This run uses the IHP SG13G2 PDK with a modified .lib file. The gates' delay, capacitance and power values were changed, so the results differ from those of the original IHP SG13G2. The other PDK files (.lef, .gds, wire RC) are unchanged.

## config.mk

```make
export PLATFORM = ihp-sg13g2
export DESIGN_NAME = aes_spi_sequencer
export DESIGN_NICKNAME = d
export VERILOG_FILES = /design/src/rtl/aes_spi_sequencer.sv
export SDC_FILE = /design/constraint.sdc
export NUM_CORES = 1
export LEC_CHECK = 0
export BUFFER_PORTS_ARGS = -buffer_cell sg13g2_buf_1
export CAP_MARGIN = 0
export CORE_ASPECT_RATIO = 1.2
export CORE_MARGIN = 17
export CORE_UTILIZATION = 55
export DETAILED_ROUTE_END_ITERATION = 7
export LIB_FILES = /design/modified/sg13g2_stdcell_typ_1p20V_25C.lib
export PLACE_DENSITY = 0.87
export SLEW_MARGIN = 20
export SYNTH_ARGS = -nofsm -noshare
export SYNTH_HDL_FRONTEND = slang
export SYNTH_SLANG_ARGS = --single-unit
export TNS_END_PERCENT = 100
```

## constraint.sdc

```tcl
create_clock -name clk -period 2 [get_ports clk]
set_input_delay 0.2 -clock clk [delete_from_list [all_inputs] [get_ports clk]]
set_output_delay 0.2 -clock clk [all_outputs]
set_load 0.05 [all_outputs]
```

## src/rtl/aes_spi_sequencer.sv

```systemverilog
// -----------------------------------------------------------------------------
// aes_spi_sequencer
//
// Runs one complete AES block operation over the SPI link to the Cipher slave:
// 8 key words, 8 data words, then 9 readback words. The first readback word is
// the slave's stale shift register, so it ends up shifted out of the result.
//
// Ports
//   clk, rst          system clock, synchronous active-high reset
//   start             begin an operation (sampled only while idle)
//   mode              1 = decrypt, 0 = encrypt (latched at start)
//   key, block_in     128-bit key and data block (latched at start)
//   busy              high while transfers are being sequenced
//   done              one-cycle pulse at the end (success or timeout)
//   error             set with done on timeout, held until next accepted start
//   result            128-bit result, valid from done until next accepted start
//   cipher_mode       latched mode, drives the Cipher MODE pin
//   spi_data_in       word to SPI_MASTER DATA_IN
//   spi_data_valid    transfer request to SPI_MASTER
//   spi_cs            SPI_MASTER CS (low = transfer in progress)
//   spi_done          SPI_MASTER DONE pulse, one per completed transfer
//   spi_data_out      SPI_MASTER DATA_OUT, valid with spi_done
// -----------------------------------------------------------------------------
module aes_spi_sequencer #(
    parameter int WORD_W  = 16,
    parameter int TIMEOUT = 4096
) (
    input  logic              clk,
    input  logic              rst,
    input  logic              start,
    input  logic              mode,
    input  logic [127:0]      key,
    input  logic [127:0]      block_in,
    output logic              busy,
    output logic              done,
    output logic              error,
    output logic [127:0]      result,
    output logic              cipher_mode,
    output logic [WORD_W-1:0] spi_data_in,
    output logic              spi_data_valid,
    input  logic              spi_cs,
    input  logic              spi_done,
    input  logic [WORD_W-1:0] spi_data_out
);

    localparam int NWORDS = 128 / WORD_W;
    localparam int WD_W   = $clog2(TIMEOUT + 1);

    typedef enum logic [3:0] {
        S_IDLE,
        S_KEY_REQ,
        S_KEY_WAIT,
        S_TEXT_REQ,
        S_TEXT_WAIT,
        S_RECV_REQ,
        S_RECV_WAIT,
        S_FIN,
        S_ERR
    } state_e;

    state_e            state_q, state_d;
    logic [127:0]      sh_q,    sh_d;     // outgoing word shifter, LS word first
    logic [127:0]      blk_q,   blk_d;    // data block waiting for the TEXT phase
    logic [127:0]      res_q,   res_d;
    logic [3:0]        idx_q,   idx_d;
    logic [WD_W-1:0]   wd_q,    wd_d;     // watchdog, cycles spent on this word
    logic              err_q,   err_d;
    logic              mode_q,  mode_d;

    logic   in_key, in_text, in_recv, in_req, in_xfer;
    logic   [3:0] last_idx;
    state_e req_st, wait_st;

    always_comb begin
        in_key   = (state_q == S_KEY_REQ)  || (state_q == S_KEY_WAIT);
        in_text  = (state_q == S_TEXT_REQ) || (state_q == S_TEXT_WAIT);
        in_recv  = (state_q == S_RECV_REQ) || (state_q == S_RECV_WAIT);
        in_req   = (state_q == S_KEY_REQ)  || (state_q == S_TEXT_REQ) ||
                   (state_q == S_RECV_REQ);
        in_xfer  = in_key || in_text || in_recv;
        // Readback needs one extra transfer to flush the slave's stale word.
        last_idx = in_recv ? 4'(NWORDS) : 4'(NWORDS - 1);
        if (in_key) begin
            req_st  = S_KEY_REQ;
            wait_st = S_KEY_WAIT;
        end else if (in_text) begin
            req_st  = S_TEXT_REQ;
            wait_st = S_TEXT_WAIT;
        end else begin
            req_st  = S_RECV_REQ;
            wait_st = S_RECV_WAIT;
        end
    end

    always_comb begin
        state_d = state_q;
        sh_d    = sh_q;
        blk_d   = blk_q;
        res_d   = res_q;
        idx_d   = idx_q;
        wd_d    = wd_q;
        err_d   = err_q;
        mode_d  = mode_q;

        case (state_q)
            S_IDLE: begin
                if (start) begin
                    sh_d    = key;
                    blk_d   = block_in;
                    mode_d  = mode;
                    res_d   = '0;
                    err_d   = 1'b0;
                    idx_d   = '0;
                    wd_d    = '0;
                    state_d = S_KEY_REQ;
                end
            end

            S_KEY_REQ, S_KEY_WAIT, S_TEXT_REQ, S_TEXT_WAIT,
            S_RECV_REQ, S_RECV_WAIT: begin
                wd_d = wd_q + WD_W'(1);
                // A completion wins over both the watchdog and the CS handshake;
                // a DONE that arrives while still in REQ counts for this word.
                if (spi_done) begin
                    wd_d  = '0;
                    idx_d = idx_q + 4'd1;
                    sh_d  = sh_q >> WORD_W;
                    if (in_recv)
                        res_d = {spi_data_out, res_q[127:WORD_W]};
                    if (idx_q == last_idx) begin
                        idx_d = '0;
                        if (in_key) begin
                            state_d = S_TEXT_REQ;
                            sh_d    = blk_q;
                        end else if (in_text) begin
                            state_d = S_RECV_REQ;
                        end else begin
                            state_d = S_FIN;
                        end
                    end else begin
                        state_d = req_st;
                    end
                end else if (wd_q == WD_W'(TIMEOUT - 1)) begin
                    state_d = S_ERR;
                    err_d   = 1'b1;
                end else if (in_req && !spi_cs) begin
                    state_d = wait_st;
                end
            end

            S_FIN, S_ERR: state_d = S_IDLE;

            default: state_d = S_IDLE;
        endcase
    end

    always_ff @(posedge clk) begin
        if (rst) begin
            state_q <= S_IDLE;
            sh_q    <= '0;
            blk_q   <= '0;
            res_q   <= '0;
            idx_q   <= '0;
            wd_q    <= '0;
            err_q   <= 1'b0;
            mode_q  <= 1'b0;
        end else begin
            state_q <= state_d;
            sh_q    <= sh_d;
            blk_q   <= blk_d;
            res_q   <= res_d;
            idx_q   <= idx_d;
            wd_q    <= wd_d;
            err_q   <= err_d;
            mode_q  <= mode_d;
        end
    end

    // busy falls on the same edge that enters FIN/ERR, where done rises.
    assign busy           = in_xfer;
    assign done           = (state_q == S_FIN) || (state_q == S_ERR);
    assign error          = err_q;
    assign result         = res_q;
    assign cipher_mode    = mode_q;
    // Readback words carry no payload; the shifter is held in WAIT so the
    // word stays on the bus for the whole transfer.
    assign spi_data_in    = (in_key || in_text) ? sh_q[WORD_W-1:0] : '0;
    // Gated by rst so a reset drops the request without waiting for the edge.
    assign spi_data_valid = in_req && !rst;

endmodule

```

## ihp-sg13g2_excerpts/config.mk

```make
# Excerpt of ihp-sg13g2/config.mk
# The design's config.mk overrides what is set with ?=.
export DONT_USE_CELLS += \
sg13g2_lgcp_1 \
sg13g2_sighold \
sg13g2_slgcp_1 \
sg13g2_dfrbp_2
export IO_PLACER_V ?= Metal2
export IO_PLACER_H ?= Metal3
export CORE_MARGIN ?= 17.5
export PLACE_DENSITY ?= 0.65
export MIN_ROUTING_LAYER    ?= Metal2
export MAX_ROUTING_LAYER    ?= Metal5
```

## ihp-sg13g2_excerpts/tech.lef

```lef
# Excerpt of ihp-sg13g2/lef/sg13g2_tech.lef
LAYER Metal1
  TYPE ROUTING ;
  DIRECTION HORIZONTAL ;
  PITCH 0.42 ;
  WIDTH 0.16 ;
END Metal1
LAYER Metal2
  TYPE ROUTING ;
  DIRECTION VERTICAL ;
  PITCH 0.48 ;
  WIDTH 0.20 ;
END Metal2
LAYER Metal3
  TYPE ROUTING ;
  DIRECTION HORIZONTAL ;
  PITCH 0.42 ;
  WIDTH 0.20 ;
END Metal3
LAYER Metal4
  TYPE ROUTING ;
  DIRECTION VERTICAL ;
  PITCH 0.48 ;
  WIDTH 0.20 ;
END Metal4
LAYER Metal5
  TYPE ROUTING ;
  DIRECTION HORIZONTAL ;
  PITCH 0.42 ;
  WIDTH 0.20 ;
END Metal5
# Excerpt of ihp-sg13g2/lef/sg13g2_stdcell.lef
SITE CoreSite
  CLASS CORE ;
  SIZE 0.48 BY 3.78 ;
END CoreSite
```

## ihp-sg13g2_excerpts/setRC.tcl

```tcl
# Excerpt of ihp-sg13g2/setRC.tcl
# kohm/um and pF/um, for estimates until the routed wires are extracted.
set_layer_rc -layer Metal2 -resistance 2.53519E-03 -capacitance 1.69121E-04
set_layer_rc -layer Metal3 -resistance 1.54329E-03 -capacitance 1.82832E-04
set_layer_rc -layer Metal4 -resistance 6.31424E-04 -capacitance 1.66454E-04
set_layer_rc -layer Metal5 -resistance 6.84051E-04 -capacitance 8.57431E-05
set_wire_rc -signal -resistance 2.07259E-03 -capacitance 1.73072E-04
set_wire_rc -clock -resistance 2.48603E-03 -capacitance 1.44812E-04
```

## ihp-sg13g2_excerpts/modified/cells.lib

```liberty
/* modified .lib: these are not the original PDK's values */
/* Excerpt of the modified library that the flow read. Cells: for some kinds of gate, the type with
   the most instances after synthesis (run 1). Some cells of the worst setup path after layout (run
   1) are included. Delay tables are given for some arcs of that path, cut to the rows and columns
   near its slews and loads. Further tables are examples, with their first few index points only.
   Other cells, attributes and tables are omitted. */
/* /design/modified/sg13g2_stdcell_typ_1p20V_25C.lib (modified) */
library (sg13g2_stdcell_typ_1p20V_25C) {
  delay_model : table_lookup;
  capacitive_load_unit (1,pf);
  leakage_power_unit : "1pW";
  time_unit : "1ns";
  voltage_unit : "1V";
  input_threshold_pct_fall : 50;
  input_threshold_pct_rise : 50;
  nom_voltage : 1.2;
  output_threshold_pct_fall : 50;
  output_threshold_pct_rise : 50;
  slew_lower_threshold_pct_fall : 20;
  slew_lower_threshold_pct_rise : 20;
  slew_upper_threshold_pct_fall : 80;
  slew_upper_threshold_pct_rise : 80;
  power_lut_template (POWER_7x7ds1) {
    variable_1 : input_transition_time;
    variable_2 : total_output_net_capacitance;
  }
  lu_table_template (TIMING_DELAY_7x7ds1) {
    variable_1 : input_net_transition;
    variable_2 : total_output_net_capacitance;
  }
  power_lut_template (passive_POWER_7x1ds1) {
    variable_1 : input_transition_time;
  }
  cell (sg13g2_a21oi_1) {
    area : 9.072;
    cell_leakage_power : 104.174;
    pin (Y) {
      direction : "output";
      function : "!((A1*A2)+B1)";
      max_capacitance : 0.3;
    }
    pin (A1) {
      direction : "input";
      capacitance : 0.0029235;
    }
    pin (A2) {
      direction : "input";
      capacitance : 0.00295801;
    }
    pin (B1) {
      direction : "input";
      capacitance : 0.00279194;
    }
  }
  cell (sg13g2_a21oi_2) {
    area : 14.5152;
    pin (Y) {
      direction : "output";
      function : "!((A1*A2)+B1)";
      max_capacitance : 0.6;
      timing () {
        related_pin : "A2";
        timing_sense : negative_unate;
        timing_type : combinational;
        cell_rise (TIMING_DELAY_7x7ds1) {
          index_1 ("0.0186, 0.0966, 0.174");
          index_2 ("0.001, 0.0468, 0.078");
          values ( \
            "0.0917917, 0.334301, 0.496895", \
            "0.141387, 0.393941, 0.556763", \
            "0.170163, 0.444044, 0.608531" \
          );
        }
      }
    }
    pin (A1) {
      direction : "input";
      capacitance : 0.00563865;
    }
    pin (A2) {
      direction : "input";
      capacitance : 0.00589787;
    }
    pin (B1) {
      direction : "input";
      capacitance : 0.00547091;
    }
  }
  cell (sg13g2_and2_1) {
    area : 9.072;
    cell_leakage_power : 100.455;
    pin (X) {
      direction : "output";
      function : "(A*B)";
      max_capacitance : 0.3;
    }
    pin (A) {
      direction : "input";
      capacitance : 0.00264426;
    }
    pin (B) {
      direction : "input";
      capacitance : 0.00263756;
    }
  }
  cell (sg13g2_and3_2) {
    area : 12.7008;
    pin (X) {
      direction : "output";
      function : "(A*B*C)";
      max_capacitance : 0.6;
      timing () {
        related_pin : "B";
        timing_sense : positive_unate;
        timing_type : combinational;
        cell_fall (TIMING_DELAY_7x7ds1) {
          index_1 ("0.0186, 0.0966, 0.174");
          index_2 ("0.001, 0.0468, 0.078");
          values ( \
            "0.122143, 0.225381, 0.281075", \
            "0.184618, 0.289091, 0.345081", \
            "0.229287, 0.336994, 0.393326" \
          );
        }
      }
    }
    pin (A) {
      direction : "input";
      capacitance : 0.00265664;
    }
    pin (B) {
      direction : "input";
      capacitance : 0.00262492;
    }
    pin (C) {
      direction : "input";
      capacitance : 0.00262895;
    }
  }
  cell (sg13g2_buf_1) {
    area : 7.2576;
    cell_leakage_power : 73.9124;
    pin (X) {
      direction : "output";
      function : "A";
      max_capacitance : 0.3;
    }
    pin (A) {
      direction : "input";
      capacitance : 0.00187861;
    }
  }
  cell (sg13g2_buf_8) {
    area : 23.5872;
    pin (X) {
      direction : "output";
      function : "A";
      max_capacitance : 2.4;
      timing () {
        related_pin : "A";
        timing_sense : positive_unate;
        timing_type : combinational;
        cell_rise (TIMING_DELAY_7x7ds1) {
          index_1 ("0.0966, 0.174, 0.3294");
          index_2 ("0.001, 0.1872");
          values ( \
            "0.100236, 0.179434", \
            "0.126555, 0.207854", \
            "0.164613, 0.250687" \
          );
        }
      }
    }
    pin (A) {
      direction : "input";
      capacitance : 0.0071096;
    }
  }
  cell (sg13g2_dfrbpq_1) {
    area : 48.9888;
    cell_leakage_power : 367.572;
    pin (Q) {
      direction : "output";
      function : "IQ";
      max_capacitance : 0.3;
    }
    pin (CLK) {
      direction : "input";
      capacitance : 0.00288047;
      internal_power () {
        rise_power (passive_POWER_7x1ds1) {
          index_1 ("0.0186, 0.0966, 0.174");
          values ( \
            "0.0159074, 0.0153511, 0.0153891" \
          );
        }
      }
    }
    pin (D) {
      direction : "input";
      capacitance : 0.0014764;
    }
    pin (RESET_B) {
      direction : "input";
      capacitance : 0.00529013;
    }
    ff (IQ,IQN) {
      clear : "RESET_B'";
      clocked_on : "CLK";
      next_state : "D";
    }
  }
  cell (sg13g2_dfrbpq_2) {
    area : 50.8032;
    pin (Q) {
      direction : "output";
      function : "IQ";
      max_capacitance : 0.6;
      timing () {
        related_pin : "CLK";
        timing_sense : non_unate;
        timing_type : rising_edge;
        cell_fall (TIMING_DELAY_7x7ds1) {
          index_1 ("0.0186, 0.0966");
          index_2 ("0.001, 0.0468, 0.078");
          values ( \
            "0.218503, 0.300211, 0.346139", \
            "0.267729, 0.349343, 0.39532" \
          );
        }
      }
    }
    pin (CLK) {
      direction : "input";
      capacitance : 0.00289022;
    }
    pin (D) {
      direction : "input";
      capacitance : 0.00148021;
    }
    pin (RESET_B) {
      direction : "input";
      capacitance : 0.00533595;
    }
    ff (IQ,IQN) {
      clear : "RESET_B'";
      clocked_on : "CLK";
      next_state : "D";
    }
  }
  cell (sg13g2_inv_1) {
    area : 5.4432;
    cell_leakage_power : 79.384;
    pin (Y) {
      direction : "output";
      function : "!(A)";
      max_capacitance : 0.3;
      timing () {
        related_pin : "A";
        timing_sense : negative_unate;
        timing_type : combinational;
        cell_rise (TIMING_DELAY_7x7ds1) {
          index_1 ("0.0186, 0.0966, 0.174");
          index_2 ("0.001, 0.0234, 0.039");
          values ( \
            "0.0224155, 0.0925376, 0.139669", \
            "0.0434184, 0.138843, 0.187853", \
            "0.0539106, 0.175523, 0.230248" \
          );
        }
      }
    }
    pin (A) {
      direction : "input";
      capacitance : 0.00266673;
    }
  }
  cell (sg13g2_mux2_1) {
    area : 18.144;
    cell_leakage_power : 201.998;
    pin (X) {
      direction : "output";
      function : "(!S*A0)+(S*A1)";
      max_capacitance : 0.3;
      timing () {
        related_pin : "A0";
        timing_sense : positive_unate;
        timing_type : combinational;
        cell_rise (TIMING_DELAY_7x7ds1) {
          index_1 ("0.0186, 0.0966, 0.174");
          index_2 ("0.001, 0.0234");
          values ( \
            "0.123642, 0.234164", \
            "0.179222, 0.290264", \
            "0.217043, 0.329483" \
          );
        }
      }
      internal_power () {
        related_pin : "S";
        rise_power (POWER_7x7ds1) {
          index_1 ("0.0186, 0.0966");
          index_2 ("0.001, 0.0234");
          values ( \
            "0.00934907, 0.00974109", \
            "0.00925499, 0.00962713" \
          );
        }
      }
    }
    pin (A0) {
      direction : "input";
      capacitance : 0.00266933;
    }
    pin (A1) {
      direction : "input";
      capacitance : 0.00276923;
    }
    pin (S) {
      direction : "input";
      capacitance : 0.0048483;
    }
  }
  cell (sg13g2_nand2_1) {
    area : 7.2576;
    cell_leakage_power : 82.8705;
    pin (Y) {
      direction : "output";
      function : "!(A*B)";
      max_capacitance : 0.3;
      internal_power () {
        related_pin : "B";
        rise_power (POWER_7x7ds1) {
          index_1 ("0.0186, 0.0966, 0.174");
          index_2 ("0.001, 0.0234, 0.039");
          values ( \
            "0.00247441, 0.00266157, 0.00263026", \
            "0.0022809, 0.00248889, 0.00249548", \
            "0.00242848, 0.00241066, 0.00245773" \
          );
        }
      }
    }
    pin (A) {
      direction : "input";
      capacitance : 0.00277049;
    }
    pin (B) {
      direction : "input";
      capacitance : 0.002859;
    }
  }
  cell (sg13g2_nand3_1) {
    area : 9.072;
    pin (Y) {
      direction : "output";
      function : "!(A*B*C)";
      max_capacitance : 0.3;
      timing () {
        related_pin : "C";
        timing_sense : negative_unate;
        timing_type : combinational;
        cell_fall (TIMING_DELAY_7x7ds1) {
          index_1 ("0.0186, 0.0966, 0.174");
          index_2 ("0.001, 0.0234, 0.039");
          values ( \
            "0.0640092, 0.215615, 0.319696", \
            "0.09284, 0.250615, 0.355254", \
            "0.111876, 0.280205, 0.386223" \
          );
        }
      }
    }
    pin (A) {
      direction : "input";
      capacitance : 0.00276458;
    }
    pin (B) {
      direction : "input";
      capacitance : 0.00288911;
    }
    pin (C) {
      direction : "input";
      capacitance : 0.00286;
    }
  }
  cell (sg13g2_nor2_1) {
    area : 7.2576;
    cell_leakage_power : 66.3388;
    pin (Y) {
      direction : "output";
      function : "!(A+B)";
      max_capacitance : 0.3;
    }
    pin (A) {
      direction : "input";
      capacitance : 0.00343597;
    }
    pin (B) {
      direction : "input";
      capacitance : 0.00329854;
    }
  }
  cell (sg13g2_nor4_2) {
    area : 21.7728;
    pin (Y) {
      direction : "output";
      function : "!(A+B+C+D)";
      max_capacitance : 0.6;
      timing () {
        related_pin : "B";
        timing_sense : negative_unate;
        timing_type : combinational;
        cell_rise (TIMING_DELAY_7x7ds1) {
          index_1 ("0.0186, 0.0966");
          index_2 ("0.001, 0.0468, 0.078");
          values ( \
            "0.144707, 0.518444, 0.769383", \
            "0.17921, 0.554755, 0.806196" \
          );
        }
      }
    }
    pin (A) {
      direction : "input";
      capacitance : 0.00650753;
    }
    pin (B) {
      direction : "input";
      capacitance : 0.00646039;
    }
    pin (C) {
      direction : "input";
      capacitance : 0.00640943;
    }
    pin (D) {
      direction : "input";
      capacitance : 0.00625339;
    }
  }
  cell (sg13g2_o21ai_1) {
    area : 9.072;
    cell_leakage_power : 92.4472;
    pin (Y) {
      direction : "output";
      function : "!((A1+A2)*B1)";
      max_capacitance : 0.3;
      timing () {
        related_pin : "A1";
        timing_sense : negative_unate;
        timing_type : combinational;
        cell_rise (TIMING_DELAY_7x7ds1) {
          index_1 ("0.0186, 0.0966");
          index_2 ("0.001, 0.0234");
          values ( \
            "0.0855571, 0.286243", \
            "0.122046, 0.327721" \
          );
        }
      }
    }
    pin (A1) {
      direction : "input";
      capacitance : 0.00340527;
    }
    pin (A2) {
      direction : "input";
      capacitance : 0.00337401;
    }
    pin (B1) {
      direction : "input";
      capacitance : 0.00324173;
    }
  }
  cell (sg13g2_or2_1) {
    area : 9.072;
    cell_leakage_power : 96.5118;
    pin (X) {
      direction : "output";
      function : "(A+B)";
      max_capacitance : 0.3;
    }
    pin (A) {
      direction : "input";
      capacitance : 0.00251812;
    }
    pin (B) {
      direction : "input";
      capacitance : 0.00234306;
    }
  }
  cell (sg13g2_or3_1) {
    area : 12.7008;
    pin (X) {
      direction : "output";
      function : "(A+B+C)";
      max_capacitance : 0.3;
      timing () {
        related_pin : "B";
        timing_sense : positive_unate;
        timing_type : combinational;
        cell_fall (TIMING_DELAY_7x7ds1) {
          index_1 ("0.0186, 0.0966");
          index_2 ("0.001, 0.0234");
          values ( \
            "0.178069, 0.282301", \
            "0.217218, 0.321823" \
          );
        }
      }
    }
    pin (A) {
      direction : "input";
      capacitance : 0.00264611;
    }
    pin (B) {
      direction : "input";
      capacitance : 0.00257818;
    }
    pin (C) {
      direction : "input";
      capacitance : 0.00245114;
    }
  }
  cell (sg13g2_tiehi) {
    area : 7.2576;
    cell_leakage_power : 48.7755;
    pin (L_HI) {
      direction : "output";
      function : "1";
    }
  }
  cell (sg13g2_xor2_1) {
    area : 14.5152;
    cell_leakage_power : 225.477;
    pin (X) {
      direction : "output";
      function : "(A^B)";
      max_capacitance : 0.3;
      timing () {
        related_pin : "A";
        timing_sense : non_unate;
        timing_type : combinational;
        cell_rise (TIMING_DELAY_7x7ds1) {
          index_1 ("0.0186, 0.0966");
          index_2 ("0.001, 0.0234, 0.039");
          values ( \
            "0.0569644, 0.184947, 0.272602", \
            "0.0847194, 0.217054, 0.304994" \
          );
        }
      }
    }
    pin (A) {
      direction : "input";
      capacitance : 0.00511329;
    }
    pin (B) {
      direction : "input";
      capacitance : 0.00457069;
    }
  }
}
```

# results with the modified .lib
Word level (Yosys, flattened, before mapping)
Index checks and enable logic that the tools add are counted.
{ "word_totals": {"n_memories": 0, "ram_bits": 0, "out_inout_bits": 149, "rom_bits": 0, "ff_bits": 407, "latchBits": 0, "wordCells": 81} }
{ "op_classes": {"mux": 34, "reduce_logical": 21, "n_bitwise": 0, "n_div": 0, "eq_ne": 16, "multipliers": 0, "order_cmp": 0, "add_sub_neg": 2, "n_shift": 0} }
{ "op_table": {"columns": ["op", "n"], "rows": [
  ["$mux W128", 7],
  ["$pmux W128 S2", 2],
  ["$mux W4", 10],
  ["$mux W13", 2],
  ["$pmux W13 S2", 1],
  ["$eq A4 B3 Y1 const B", 4],
  ["$mux W16", 1],
  ["$pmux W4 S2", 2],
  ["$add A13 B1 Y13 const B", 1],
  ["$eq A13 B12 Y1 const B", 1],
  ["$ne A2 B2 Y1 const B", 5],
  ["$mux W3", 3],
  ["$eq A4 B2 Y1 const B", 2],
  ["$logic_or A1 B1 Y1", 8],
  ["$reduce_and A4 Y1", 2],
  ["$reduce_and A2 Y1", 3],
  ["$reduce_or A6 Y1", 1],
  ["$add A4 B1 Y4 const B", 1],
  ["$eq A4 B1 Y1 const B", 1],
  ["$eq A4 B4 Y1", 1],
  ["$eq A4 B4 Y1 const B", 1],
  ["$logic_not A4 Y1", 1],
  ["$mux W2", 2],
  ["$ne A4 B4 Y1 const B", 1],
  ["other kinds (6)", 10]
]} }

Depth between registers and ports, before layout
Gate-level depths: netlist (run 1).
{ "depth": {"word_depth": 8, "ltp_mapped": 12, "ltp_nobuf": 5} }

Worst setup path after synthesis (run 1)
OpenSTA, ideal clock, no wires.
{ "synth_timing": {"kind": "register -> register", "start": "register state_q[0]", "end": "register res_q[100] (netlist: result[100])", "stages_incl_launch_ff": 12, "arrival_time_ns": 1.605, "path_slack_ns": 0.206, "required_ns": 1.811, "period_less_slack_ns": 1.794, "path_buffers": 6, "cell_sequence": "dfrbpq_1 > buf_8 > or3_1 > buf_4 > and3_2 > buf_8 > nor4_2 > buf_8 > buf_16 > buf_16 > nand3_1 > a21oi_2"} }
{ "synth_via": {"elab_chain_len": 4} }
{ "synth_rtl": {"columns": ["element", "line_no", "source"], "rows": [
  ["start, declared", "61", "state_e state_q, state_d;"],
  ["start signal, assigned", "168", "state_q <= state_d;"],
  ["$eq A4 B2 Y1, or another cell as far along", "105", "case (state_q)"],
  ["$reduce_or A6 Y1 / $logic_or A1 B1 Y1 (equally long branches)", "105, 77", null],
  ["$ne A2 B2 Y1 (no source line) / $reduce_bool A2 Y1 (equally long branches)", null, null],
  ["$reduce_and A4 Y1 (no source line)", null, null],
  ["end signal, assigned", "171", "res_q <= res_d;"],
  ["end, declared", "64", "logic [127:0] res_q, res_d;"]
]} }
Several ways; a longest one is shown, not always the timed one.
A chain may end at the register's enable or synchronous reset.

Worst setup path after layout (run 1)
{ "layout_timing": {"start": "register state_q[2]", "end": "register res_q[24] (netlist: result[24])"} }
Same word-level chain as after synthesis.

The excerpt's cells in the synthesized netlist (run 1)
{ "synth_cells_by_type": {"columns": ["cell", "n", "total_area_um2"], "rows": [
  ["nand2_1", 630, 4572.3],
  ["dfrbpq_1", 407, 19938.4],
  ["mux2_1", 229, 4155.0],
  ["a21oi_1", 177, 1605.7],
  ["nand3_1", 142, 1288.2],
  ["o21ai_1", 124, 1124.9],
  ["inv_1", 120, 653.2],
  ["a21oi_2", 91, 1320.9],
  ["buf_1", 72, 522.5],
  ["buf_8", 42, 990.7],
  ["nor2_1", 36, 261.3],
  ["and2_1", 25, 226.8],
  ["xor2_1", 10, 145.2],
  ["nor4_2", 3, 65.3],
  ["or2_1", 3, 27.2],
  ["and3_2", 1, 12.7],
  ["or3_1", 1, 12.7],
  ["tiehi", 1, 7.3],
  ["other types (18)", 179, 2565.4],
  ["total", 2293, 39495.7]
]} }

Worst setup path after layout (run 1), arc by arc
Loads are pin plus wire capacitance. Wire resistance can move a delay away from a plain table lookup.
{ "layout_path_start": {"kind": "register -> register", "launch_clock_arrival_ns": 0.2818} }
{ "layout_path_arcs": {"columns": ["cell", "arc", "edges", "wire_delay_in_ns", "input_transition_ns", "fanout", "load_pF", "cell_delay_ns", "t_out_ns"], "rows": [
  ["dfrbpq_2", "CLK->Q", "rise->fall", 0.0000, 0.0264, 8, 0.0346, 0.2830, 0.5648],
  ["or3_1", "B->X", "fall->fall", 0.0003, 0.0858, 2, 0.0091, 0.2495, 0.8146],
  ["and3_2", "B->X", "fall->fall", 0.0001, 0.0711, 3, 0.0234, 0.2147, 1.0295],
  ["nor4_2", "B->Y", "fall->rise", 0.0002, 0.0810, 1, 0.0100, 0.2457, 1.2754],
  ["buf_8", "A->X", "rise->rise", 0.0001, 0.2219, 8, 0.0646, 0.1649, 1.4404],
  ["buf_2", "A->X", "rise->rise", 0.0035, 0.0552, 4, 0.0201, 0.1102, 1.5541],
  ["buf_1", "A->X", "rise->rise", 0.0002, 0.0553, 4, 0.0164, 0.1183, 1.6726],
  ["nand3_1", "C->Y", "rise->fall", 0.0002, 0.0801, 1, 0.0102, 0.1508, 1.8235],
  ["a21oi_2", "A2->Y", "fall->rise", 0.0001, 0.1292, 1, 0.0092, 0.2001, 2.0237]
]} }
{ "layout_path_end": {"arrival_time_ns": 2.0238, "required_ns": 2.0840, "path_slack_ns": 0.0601} }

# results with the modified .lib
==> impl_summary.txt, run 1 <==
----------------------------------------------------
[Routing]
  Via density per instance ... around 5.8
  Number of design-rule violations left by the first detailed-router iteration ... ~1400
  Via count ... approximately 19000
  Detail Route Antenna Nets ... 0
  Total Wirelength ... 93100 microns
  Drt wl/cell ... 27.93 microns
  Final routed DRC violation total ... 0
  Number of detailed-routing iterations run before antenna repair ... 5

[Clocking]
  Count of clock tree sinks ... ~410
  Maximum level of the CTS H-tree ... 3
  Clock buffer count from CTS ... 60
  Clock transition time at the flip-flop clock pins of the worst setup and hold paths ... 0.03 ns
  CTS max path bufs ... 3
  Clock tree from TritonCTS ... done
  Insertion delay of the later-clocked pin in the worst-skew pair ... 0.29 ns
  Root cell of the clock tree ... sg13g2_buf_16
  Number of hold-repair buffers added at the cts stage ... 0

[Setup path]
  Critical path data required time ... 2.08 ns
  Arrival time reported for the critical path endpoint ... 2.02 ns
  Combined buffer and inverter count along the critical path ... 3
  Kind of start point of the critical path ... flip-flop
  Largest incremental delay on the critical path ... between 0.2 and 0.3 ns
  Crit-path max FO ... 8
  Standard cell with the maximum stage delay on the critical path ... sg13g2_dfrbpq_2
  Crit Path Class ... flip-flop to flip-flop
  Setup crit end kind ... flip-flop
  Critical path, cell by cell ... or3_1, and3_2, nor4_2, buf_8, buf_2, buf_1, nand3_1, a21oi_2
  Critical path's top delay family ... simple AND/OR/NAND/NOR gates

[Timing]
  Hold Fails Final Rpt ... 0
  Number of max-fanout violations in the final report ... 0
  Tightest Pin Transition ... approximately 0.38 ns
  Post-Route Skew ... between 0.004 and 0.005 ns
  Number of setup violations in the final report ... 0
  Period utilization ... 96.99%
  Final critical-path required period ... between 1.5 and 2 ns
  Final hold slack ... between 0.15 and 0.2 ns
  Number of max-slew violations in the final report ... 0
  Unrepaired setup endpoints after global routing ... yes
  F_max ... 515.5 MHz
  Slew headroom ... a little over four fifths

[Floorplan]
  Placeable core region ... approximately 0.071 sq mm
  Initial standard-cell utilization of the core ... between 50 and 60%
  Floorplan die area ... about 0.091 sq mm
  Number of core rows ... just under 80
  Tapcells ... 0
  Die boundary width ... ~280 microns
  Floorplan die height ... roughly 330 microns
  Count of boundary I/O pins ... around 430

[Power]
  Power density normalized to cell area ... 588.4 mW/mm^2
  Leakage ... 1397 nW
  Worst-case vdd ir drop ... around 0.0090 V

[GRT]
  Total congestion overflow ... 0
  Global-route wire length before repair ... between 100000 and 150000 microns
  Via count of the first global-routing pass ... 19010
  Pin count of the biggest net entering global routing ... 9
  All-Layer GR Usage ... 12.80%
  Number of antenna violations at the first check in global routing ... 0

[Yosys]
  Top cells by instance count after synthesis ... sg13g2_nand2_1, sg13g2_dfrbpq_1, sg13g2_mux2_1
  Number of distinct library cells after synthesis ... 36
  Main area contributors after synthesis ... sg13g2_dfrbpq_1, sg13g2_nand2_1, sg13g2_mux2_1, sg13g2_a21oi_1, sg13g2_a21oi_2
  Fraction of synthesized cell area taken by the top area cell type ... roughly half
  Simple logic cell fraction of the synthesized area ... around 18%
  Synth Instances ... ~2300
  Most area-hungry cell type in the Yosys netlist ... sg13g2_dfrbpq_1
  Number of warnings reported in the yosys synthesis log ... 1
  Share of the synthesized netlist area taken by xor and xnor gates ... 0.4043%
  Netlist area before placement ... about 0.039 sq mm
  Sequential fraction of the synthesis area ... 50.48%
  Mean instance size in the synthesized netlist ... between 15 and 20 sq um
  Top-count cell post-synth ... sg13g2_nand2_1
  Mux cell area share after synthesis ... 10.52%
  Number of storage elements in the synthesis netlist ... around 410
  Area fraction in compound gates after synthesis ... roughly 11%
  Largest family of logic cells by synthesized area ... simple AND/OR/NAND/NOR gates
  Most used DFF post-synth ... sg13g2_dfrbpq_1

[Hold path]
  Path class of the lowest-slack min-delay path ... primary input to flip-flop

[Flow run]
  Max-cap viol count ... 0

[Run status]
  Run status ... finished, final reports clean

[Layout]
  Area added between synthesis and finish ... 23.37%
  Share of post-route cells with drive strength above 1 ... 10.23%
  Post-route core utilization ... 68.52%
  Diodes inserted ... 0
  Layout net count ... between 3000 and 4000

[Placed design]
  RePlAce Congestion ... about 0.58
  HPWL after detailed placement ... 75370 microns
  Quantity of I/O buffers inserted on ports ... roughly 430

----------------------------------------------------
-- registers in the layout, indices dropped and copies added (netlist names) --
register,flops
blk_q,128
result,128
sh_q,128
wd_q,13
idx_q,4
state_q,4
cipher_mode,1
error,1
-- cells in the final DEF (no fill, tap or decap), drive strengths merged --
master,synthesis,final
and2,25,25
or2,3,3
or3,1,1
and4,1,1
a221oi,19,19
mux2,229,229
nand4,8,8
a22oi,3,3
nor2,36,36
nand2,630,630
o21ai,124,124
nand3,142,142
a21oi,268,268
buf,216,850
and3,4,4
dfrbpq,407,407
inv,121,121
xor2,10,10
tiehi,1,407
a21o,2,2
xnor2,1,1
nor4,8,8
nor2b,4,4
nor3,21,21
nand3b,1,1
nand2b,6,6
or4,2,2
-- report_power, final --
| part | switching [mW] | internal (mW) |
|---|---|---|
| combinational | 2.78 | 1.97 |
| sequential | 0.377 | 17.7 |
| clock | 2.30 | 3.60 |
-- worst min-delay path: stages --
cell and delay [ns]:
sg13g2_buf_1 0.05, sg13g2_nand2_1 0.03, sg13g2_a21oi_1 0.09
-- path summary, 6_finish.rpt --
check                     to  slack, ns  cells past startpoint          from
setup reg to reg  result[24]       0.06                      8    state_q[2]
hold reg to reg    result[4]       0.42                      2     result[4]
hold / removal     blk_q[82]       0.15                      3  block_in[82]
setup / recovery  result[24]       0.06                      8    state_q[2]
-- cell families after synthesis --
| group | Yosys count |
|---|---|
| mux | 229 |
| xor+xnor | 11 |
| compound gates | 416 |
| other cells | 1 |
| flops | 407 |
| buf+inv | 337 |
| simple gates | 892 |
-- stage by stage --
stage / cell area [sq um] / setup slack, ns / total power, mW / std cells / TNS (ns)
finish: 48730 / 0.06011 / 28.67 / 3333 / 0
global route: 48730 / -0.04262 / 29.46 / 3333 / -0.4471
CTS: 47990 / -0.002549 / 28.35 / 3320 / -0.002549
detailed placement: 44910 / -0.1783 / 22.46 / 3251 / -14.22
global placement: 44910 / -0.09357 / 22.28 / 3251 / -2.527
floorplan: 42440 / 0.2057 / 21.74 / 2699 / 0
-- area by class of cell --
type	instances	area (sq um)
clock buffer	66	2963
fill	3260	22390
inverter	121	665.9
multi-input combinational	1548	15810
sequential	407	19940
tie	407	2954
timing repair buffer	784	6392
-- layer usage --
metal | share of wire (%) | routed length [microns] | global-route usage (%) | vias up
Metal1 | - | - | - | 9606
Metal2 | 52 | 48370 | 32.77 | 8763
Metal3 | 40 | 37220 | 18.47 | 824
Metal4 | 8.0 | 7484 | 1.444 | 4
Metal5 | 0.027 | 25 | 0 | -
-- what timing repair did --
item / in CTS / in global routing
gates resized for setup: 31 / 162
pin swaps: 4 / 41
endpoints found under the setup margin: 224 / 336
setup buffers: 3 / 13
Note: power is estimated with default switching activity, not from simulation.
==> inputs of run 2 (changes only) <==
--- a/config.mk
+++ b/config.mk
@@ -5,6 +5,7 @@
 export SDC_FILE = /design/constraint.sdc
 export NUM_CORES = 1
 export LEC_CHECK = 0
+export ABC_AREA = 1
 export BUFFER_PORTS_ARGS = -buffer_cell sg13g2_buf_1
 export CAP_MARGIN = 0
 export CORE_ASPECT_RATIO = 1.2
@@ -12,7 +13,7 @@
 export CORE_UTILIZATION = 55
 export DETAILED_ROUTE_END_ITERATION = 7
 export LIB_FILES = /design/modified/sg13g2_stdcell_typ_1p20V_25C.lib
-export PLACE_DENSITY = 0.87
+export PLACE_DENSITY = 0.88
 export SLEW_MARGIN = 20
 export SYNTH_ARGS = -nofsm -noshare
 export SYNTH_HDL_FRONTEND = slang
# results with the modified .lib
==> run 2 against run 1 <==
Non-clock buffer count shrank 8. Sequential share of layout area is 1.3 points higher. Worst hold slack better by 0.030 ns. First-iteration DRC count up 2.2%. Via count up 3.3%. Combinational power increased by 110%. Global-route usage up 0.43 points. Die area fell by 3.9%. Final cell count grew 5.4%. Design area is 3.0% lower. Core utilization up 1.3 points. Critical path type unchanged.
==> impl_summary.txt, run 2 <==
----------------------------------------------------
[Routing]
  Final routed DRC violation total ... 0 (unchanged)
  Detail Route Antenna Nets ... 0 (unchanged)
  Via count ... 19830 (+3.3%)
  Drt wl/cell ... 26.14 microns (-6.4%)
  Number of design-rule violations left by the first detailed-router iteration ... 1462 (+2.2%)
  Number of detailed-routing iterations run before antenna repair ... 5 (unchanged)
  Via density per instance ... 5.646 (-2.0%)
  Total Wirelength ... 91800 microns (-1.4%)

[Power]
  Clock network power share ... 16.3% (-4.3 points)
  Combinational share of power ... 27.9% (+11 points)
  Switching power ... 9.845 mW (+81%)
  Power Total ... 36.16 mW (+26%)
  Power density normalized to cell area ... 765.4 mW/mm^2 (+30%)
  Sequential Power Share ... 55.8% (-7.1 points)
  Worst-case vdd ir drop ... 0.01468 V (+63%)
  Leakage ... 1288 nW (-7.8%)
  Switching Share ... 27.23% (+8.2 points)
  Internal power summed over all cells ... 26.31 mW (+13%)

[Timing]
  Number of setup violations in the final report ... 0 (unchanged)
  Period utilization ... 96.63% (-0.36 points)
  Hold Fails Final Rpt ... 0 (unchanged)
  Number of max-fanout violations in the final report ... 0 (unchanged)
  Slew headroom ... 86.64% (+1.8 points)
  Tightest Pin Transition ... 0.3349 ns (-0.04454 ns)
  Post-Route Skew ... 0.008102 ns (+0.003481 ns)
  Post-route setup slack ... 0.06732 ns (+0.007204 ns)
  F_max ... 517.4 MHz (+0.37%)
  Number of max-slew violations in the final report ... 0 (unchanged)
  Unrepaired setup endpoints after global routing ... yes
  Final critical-path required period ... 1.933 ns (-0.007204 ns)

[Clocking]
  Clock tree from TritonCTS ... done
  Root cell of the clock tree ... sg13g2_buf_16
  Clock buffer count from CTS ... 60 (unchanged)
  Maximum level of the CTS H-tree ... 3 (unchanged)
  Clock transition time at the flip-flop clock pins of the worst setup and hold paths ... 0.03 ns (about the same)
  Insertion delay of the later-clocked pin in the worst-skew pair ... 0.29 ns (about the same)
  CTS max path bufs ... 3 (unchanged)
  Count of clock tree sinks ... 407 (unchanged)

[Placed design]
  RePlAce Congestion ... 0.5950 (+3.1%)
  HPWL after detailed placement ... 73850 microns (-2.0%)
  Quantity of I/O buffers inserted on ports ... 426 (unchanged)
  Worst slack at placement ... 0.01107 ns (+0.1894 ns)

[Layout]
  Filler instances ... 3058 (-6.2%)
  Commonest non-fill, non-tap cell in the layout ... sg13g2_buf_1
  Area added between synthesis and finish ... 25.15%
  Diodes inserted ... 0 (unchanged)
  Share of post-route cells with drive strength above 1 ... 8.656% (-1.6 points)
  Layout net count ... 3786 (+5.0%)
  Commonest cells after routing, fill and taps aside ... sg13g2_buf_1, sg13g2_nand2_1, sg13g2_tiehi, sg13g2_dfrbpq_1, sg13g2_nand3_1

[Yosys]
  Number of warnings reported in the yosys synthesis log ... 1 (unchanged)
  Mean instance size in the synthesized netlist ... 15.27 sq um (-11%)
  Top cells by instance count after synthesis ... sg13g2_nand2_1, sg13g2_dfrbpq_1, sg13g2_nand3_1
  Number of distinct library cells after synthesis ... 29 (-19%)
  Synth Instances ... 2472 (+7.8%)
  Most area-hungry cell type in the Yosys netlist ... sg13g2_dfrbpq_1
  Main area contributors after synthesis ... sg13g2_dfrbpq_1, sg13g2_nand3_1, sg13g2_nand2_1, sg13g2_o21ai_1, sg13g2_inv_1
  Sequential fraction of the synthesis area ... 52.82% (+2.3 points)
  Most used DFF post-synth ... sg13g2_dfrbpq_1
  Number of storage elements in the synthesis netlist ... 407 (unchanged)
  Fraction of synthesized cell area taken by the top area cell type ... 52.82% (+2.3 points)
  Netlist area before placement ... 0.03775 sq mm (-4.4%)
  Top-count cell post-synth ... sg13g2_nand2_1

[Hold path]
  Worst-case hold path end point ... result[113]
  Path class of the lowest-slack min-delay path ... primary input to flip-flop
  Worst hold path stage count ... 3 (unchanged)
  Hold Startpoint ... spi_data_out[1]

[Floorplan]
  Floorplan die area ... 0.08768 sq mm (-3.9%)
  Initial standard-cell utilization of the core ... 55.82% (+0.28 points)
  Floorplan die height ... 321.0 microns (-2.0%)
  Tapcells ... 0 (unchanged)
  Placeable core region ... 0.06763 sq mm (-4.9%)
  Count of boundary I/O pins ... 427 (unchanged)
  Number of core rows ... 75 (-2.6%)
  Die boundary width ... 273.2 microns (-2.0%)

[GRT]
  Pin count of the biggest net entering global routing ... 9 (unchanged)
  Via count of the first global-routing pass ... 19560 (+2.9%)
  Total congestion overflow ... 0 (unchanged)
  Number of antenna violations at the first check in global routing ... 0 (unchanged)
  Global-route wire length before repair ... 137800 microns (+0.80%)
  All-Layer GR Usage ... 13.23% (+0.43 points)

[Setup path]
  Critical path data required time ... 2.09 ns (about the same)
  Crit Path Class ... flip-flop to flip-flop
  Slack of the worst reg-to-reg path ... 0.07 ns (about the same)
  Worst reg2reg startpoint ... state_q[3]
  Critical register-to-register path endpoint ... sh_q[64]
  Setup crit end kind ... flip-flop
  Crit-path max FO ... 6 (-2)
  Worst reg2reg path depth ... 15 (+7)
  Kind of start point of the critical path ... flip-flop
  Arrival time reported for the critical path endpoint ... 2.03 ns (about the same)

[Flow run]
  Max-cap viol count ... 0 (unchanged)

[Run status]
  Run status ... finished, final reports clean

----------------------------------------------------
==> run 2: cell count changes after synthesis, sizes merged, moves of 18 or more <==
cell    delta
a221oi    -18
and2      -25
inv      +223
mux2     -229
nand2    -193
nand2b   +112
nand3    +228
nor2      -34
nor3      -18
o21ai    +176
==> run 2: worst max path at each step <==
stage,from,to,depth (start not counted)
after global routing,state_q[3],sh_q[52],15
after global placement,state_q[3],sh_q[0],13
after floorplan,state_q[2],result[100],19
final,state_q[3],sh_q[64],15
after detailed placement,state_q[1],blk_q[10],11
after CTS,state_q[3],sh_q[0],13
==> run 2: routing by layer <==
metal	vias to the layer above	routed length, microns	track usage, %
Metal5	-	8	0
Metal4	4	6040	0.9548
Metal3	820	37330	19.12
Metal2	9013	48410	34.34
Metal1	9993	-	-
==> run 2: cell families (layout without fill, tap and decap cells) <==
kind of cell,Yosys count,after routing,share of synthesized area [%]
and+or+nand+nor,947,947,20.82
other,1,407,0.01923
buffers and inverters,552,1186,11.42
AOI/OAI and AO/OA,564,564,14.89
xor gates and xnor gates,1,1,0.03845
DFF,407,407,52.82
==> run 2: area by class of cell <==
class | instances | area, sq um | area share (%)
tie cells | 407 | 2954 | 6.252
inverters | 344 | 1903 | 4.029
flip-flops and latches | 407 | 19950 | 42.22
clock buffers | 66 | 2963 | 6.272
multi-input cells | 1512 | 13510 | 28.60
repair buffers | 776 | 5966 | 12.63
==> run 2: through the flow <==
stage / cell area [sq um] / hold WS (ns) / utilization, % / setup TNS [ns] / std cells
finish: 47240 / 0.1806 / 69.85 / 0 / 3512
global route: 47240 / 0.1311 / 69.85 / -3.170 / 3512
CTS: 46920 / 0.1301 / 69.38 / 0 / 3501
detailed placement: 43940 / 0.3801 / 64.97 / 0 / 3435
global placement: 43940 / 0.3752 / 64.97 / 0 / 3435
floorplan: 40700 / 0.3605 / - / 0 / 2878
==> run 2: what timing repair did <==
action	4_1_cts	5_1_grt
setup buffers	0	12
pin swaps	1	13
cloned	0	0
gates resized for setup	8	79
hold buffers	0	0
setup endpoints to repair	9	288
==> run 2: worst max-delay path, stage by stage (launching register included) <==
cell	delay (ns)
sg13g2_dfrbpq_2	0.25
sg13g2_inv_2	0.05
sg13g2_nand2_2	0.06
sg13g2_inv_1	0.07
sg13g2_nand3_1	0.13
sg13g2_o21ai_1	0.11
sg13g2_nand3_1	0.16
sg13g2_buf_2	0.14
sg13g2_inv_2	0.06
sg13g2_buf_4	0.13
sg13g2_buf_2	0.10
sg13g2_buf_1	0.11
sg13g2_nand2_1	0.09
sg13g2_nand3_1	0.07
sg13g2_nand3_1	0.12
sg13g2_o21ai_1	0.09
==> run 2: power groups by stage <==
stage	clock [mW]	combinational, mW	sequential (mW)
after global routing	6.22	11.2	20.3
final	5.91	10.1	20.2
after detailed placement	0	9.46	20.3
after CTS	5.94	9.62	20.2
after global placement	0	9.06	20.2
after floorplan	0	7.39	20.2
==> inputs of run 3 (changes only) <==
--- a/config.mk
+++ b/config.mk
@@ -8,12 +8,13 @@
 export ABC_AREA = 1
 export BUFFER_PORTS_ARGS = -buffer_cell sg13g2_buf_1
 export CAP_MARGIN = 0
-export CORE_ASPECT_RATIO = 1.2
+export CORE_ASPECT_RATIO = 0.7
 export CORE_MARGIN = 17
-export CORE_UTILIZATION = 55
+export CORE_UTILIZATION = 35
+export CTS_CLUSTER_SIZE = 5
 export DETAILED_ROUTE_END_ITERATION = 7
 export LIB_FILES = /design/modified/sg13g2_stdcell_typ_1p20V_25C.lib
-export PLACE_DENSITY = 0.88
+export PLACE_DENSITY = 0.62
 export SLEW_MARGIN = 20
 export SYNTH_ARGS = -nofsm -noshare
 export SYNTH_HDL_FRONTEND = slang
# results with the modified .lib
==> run 3 against run 2 <==
The flow now finishes with violations (max-fanout violations). Design area up 5.5%. Die area increased by 50%. Global-route usage is 3.8 points lower. First-iteration DRC count shrank 39%. Wire length is 6.6% higher. Worst setup slack improved by 0.0085 ns. Register-to-register slack is essentially flat. Non-clock buffer count grew 3. Sequential share of layout area fell by 2.2 points. Worst hold slack worse by 0.064 ns. Largest cell class unchanged. Highest routed layer is now Metal4.
==> impl_summary.txt, run 3 (synthesis gave the netlist of run 2 again) <==
----------------------------------------------------
[Run status]
  Run status ... finished, violations left
  Violated checks ... max-fanout violations

[Floorplan]
  Number of core rows ... 72 (-4.0%)
  Die boundary width ... 426.5 microns (+56%)
  Initial standard-cell utilization of the core ... 35.37% (-20 points)
  Floorplan die area ... 0.1317 sq mm (+50%)
  Placeable core region ... 0.1067 sq mm (+58%)
  Count of boundary I/O pins ... 427 (unchanged)
  Tapcells ... 0 (unchanged)
  Floorplan die height ... 308.8 microns (-3.8%)

[Routing]
  Detail Route Antenna Nets ... 0 (unchanged)
  Final routed DRC violation total ... 0 (unchanged)
  Number of design-rule violations left by the first detailed-router iteration ... 899 (-39%)
  Via count ... 18530 (-6.6%)
  WL Metal4 ... 1414 microns (-77%)
  Routed length on Metal2 ... 51060 microns (+5.5%)
  Total Wirelength ... 97850 microns (+6.6%)
  Number of detailed-routing iterations run before antenna repair ... 4 (-1)
  Drt wl/cell ... 27.46 microns (+5.1%)
  Metal3 routed wirelength ... 45380 microns (+22%)
  Via density per instance ... 5.199 (-7.9%)

[Setup path]
  Arrival time reported for the critical path endpoint ... 2.07 ns (+0.04 ns)
  Crit Path Class ... flip-flop to flip-flop
  Standard cell with the maximum stage delay on the critical path ... sg13g2_dfrbpq_2
  Setup crit end kind ... flip-flop
  Largest incremental delay on the critical path ... 0.26 ns (about the same)
  Critical path data required time ... 2.15 ns (+0.06 ns)
  Kind of start point of the critical path ... flip-flop
  Crit-path max FO ... 8 (+2)
  Critical path, cell by cell ... nor2_2, buf_1, nand3_1, nand2_2, inv_4, nor2_2, nand2_2, inv_8, buf_8, buf_2, nand3_1, a21oi_2

[Placed design]
  Placed cell areas ... 0.04402 sq mm (+0.17%)
  RePlAce Congestion ... 0.5280 (-11%)
  Total instance count after detailed placement ... 3444 (+0.26%)
  HPWL after detailed placement ... 79740 microns (+8.0%)
  Quantity of I/O buffers inserted on ports ... 426 (unchanged)

[Timing]
  Hold Fails Final Rpt ... 0 (unchanged)
  Post-Route Skew ... 0.008919 ns (+0.0008169 ns)
  Unrepaired setup endpoints after global routing ... yes
  Number of max-fanout violations in the final report ... 1 (+1)
  Number of max-slew violations in the final report ... 0 (unchanged)
  F_max ... 519.7 MHz (+0.44%)
  Period utilization ... 96.21% (-0.43 points)
  Slew headroom ... 88.28% (+1.6 points)
  Final critical-path required period ... 1.924 ns (-0.008508 ns)
  Tightest Pin Transition ... 0.2940 ns (-0.04092 ns)
  Final hold slack ... 0.1169 ns (-0.06371 ns)
  Number of setup violations in the final report ... 0 (unchanged)

[Layout]
  Filler instances ... 6399 (+110%)
  Commonest non-fill, non-tap cell in the layout ... sg13g2_buf_1
  Sequential standard cell area ... 0.01995 sq mm (unchanged)
  Post-route core utilization ... 46.68% (-23 points)
  Diodes inserted ... 0 (unchanged)
  Commonest cells after routing, fill and taps aside ... sg13g2_buf_1, sg13g2_nand2_1, sg13g2_tiehi, sg13g2_dfrbpq_1, sg13g2_nand3_1
  Footprint of the multi-input gates ... 0.01356 sq mm (+0.34%)
  Layout net count ... 3828 (+1.1%)
  Fin cells ... 3563 (+1.5%)
  Share of post-route cells with drive strength above 1 ... 10.61% (+2.0 points)
  Final non-filler cell area ... 0.04982 sq mm (+5.5%)
  Area added between synthesis and finish ... 31.97%

[Power]
  Power density normalized to cell area ... 799.1 mW/mm^2 (+4.4%)
  Leakage ... 3175 nW (+150%)
  Worst-case vdd ir drop ... 0.01633 V (+11%)

[Clocking]
  Clock buffer count from CTS ... 99 (+65%)
  Number of hold-repair buffers added at the cts stage ... 0 (unchanged)
  Root cell of the clock tree ... sg13g2_buf_16
  Clock tree from TritonCTS ... done
  CTS max path bufs ... 3 (unchanged)
  Insertion delay of the later-clocked pin in the worst-skew pair ... 0.34 ns (+0.05 ns)
  Clock transition time at the flip-flop clock pins of the worst setup and hold paths ... 0.03 ns (about the same)
  Count of clock tree sinks ... 407 (unchanged)
  Maximum level of the CTS H-tree ... 4 (+1)

[GRT]
  Global-route wire length before repair ... 142300 microns (+3.3%)
  Total congestion overflow ... 0 (unchanged)
  Pin count of the biggest net entering global routing ... 17 (+8)
  Number of antenna violations at the first check in global routing ... 1 (+1)
  Via count of the first global-routing pass ... 19660 (+0.51%)
  All-Layer GR Usage ... 9.453% (-3.8 points)

[Flow run]
  Max-cap viol count ... 0 (unchanged)

[Hold path]
  Path class of the lowest-slack min-delay path ... primary input to flip-flop

----------------------------------------------------
[run 3: worst paths after layout]
| kind | endpoint | slack, ns | depth (start not counted) | startpoint |
|---|---|---|---|---|
| setup / recovery | result[56] | 0.08 | 12 | state_q[2] |
| hold / removal | result[120] | 0.12 | 3 | spi_data_out[8] |
| setup reg to reg | result[56] | 0.08 | 12 | state_q[2] |
| hold reg to reg | error | 0.38 | 2 | error |
[run 3: final cells by class]
type | count | area share (%)
sequential | 407 | 40.04
clock buffer | 113 | 10.29
tie | 407 | 5.929
multi-input combinational | 1512 | 27.21
clock inverter | 1 | 0.02185
timing repair buffer | 779 | 12.65
inverter | 344 | 3.864
[run 3: timing repair]
item                       in CTS  in global routing
setup buffers                   3                  8
resized for setup              27                124
setup endpoints to repair      29                247
pin swaps                       2                 27
[run 3: critical path: cells and delay by family (launching register included)]
| family | cells | cell delay (ns) |
|---|---|---|
| buffers and inverters | 5 | 0.47 |
| and+or+nand+nor | 6 | 0.83 |
| DFF | 1 | 0.26 |
| AOI/OAI and AO/OA | 1 | 0.18 |
[run 3: stage by stage]
step / setup TNS [ns] / power, mW / setup slack [ns]
2_1_floorplan: 0 / 27.59 / 0.1853
3_3_place_gp: -0.05074 / 29.92 / -0.05074
3_5_place_dp: -0.2148 / 30.02 / -0.05131
4_1_cts: -0.02544 / 39.35 / -0.02544
5_1_grt: -1.244 / 41.67 / -0.06554
6_report: 0 / 39.81 / 0.07583
[run 3: routing by layer]
layer | vias up | share of wire [%] | GRT usage (%)
Metal3 | 235 | 46 | 16.32
Metal1 | 10090 | - | -
Metal5 | - | 0 | 0
Metal4 | 0 | 1.4 | 0.02590
Metal2 | 8204 | 52 | 22.03
[run 3: power breakdown]
part	switching [mW]	internal [mW]	total, mW
clock network	3.02	6.21	9.24
logic	7.01	3.39	10.4
registers	0.617	19.6	20.2
total	10.7	29.2	39.8
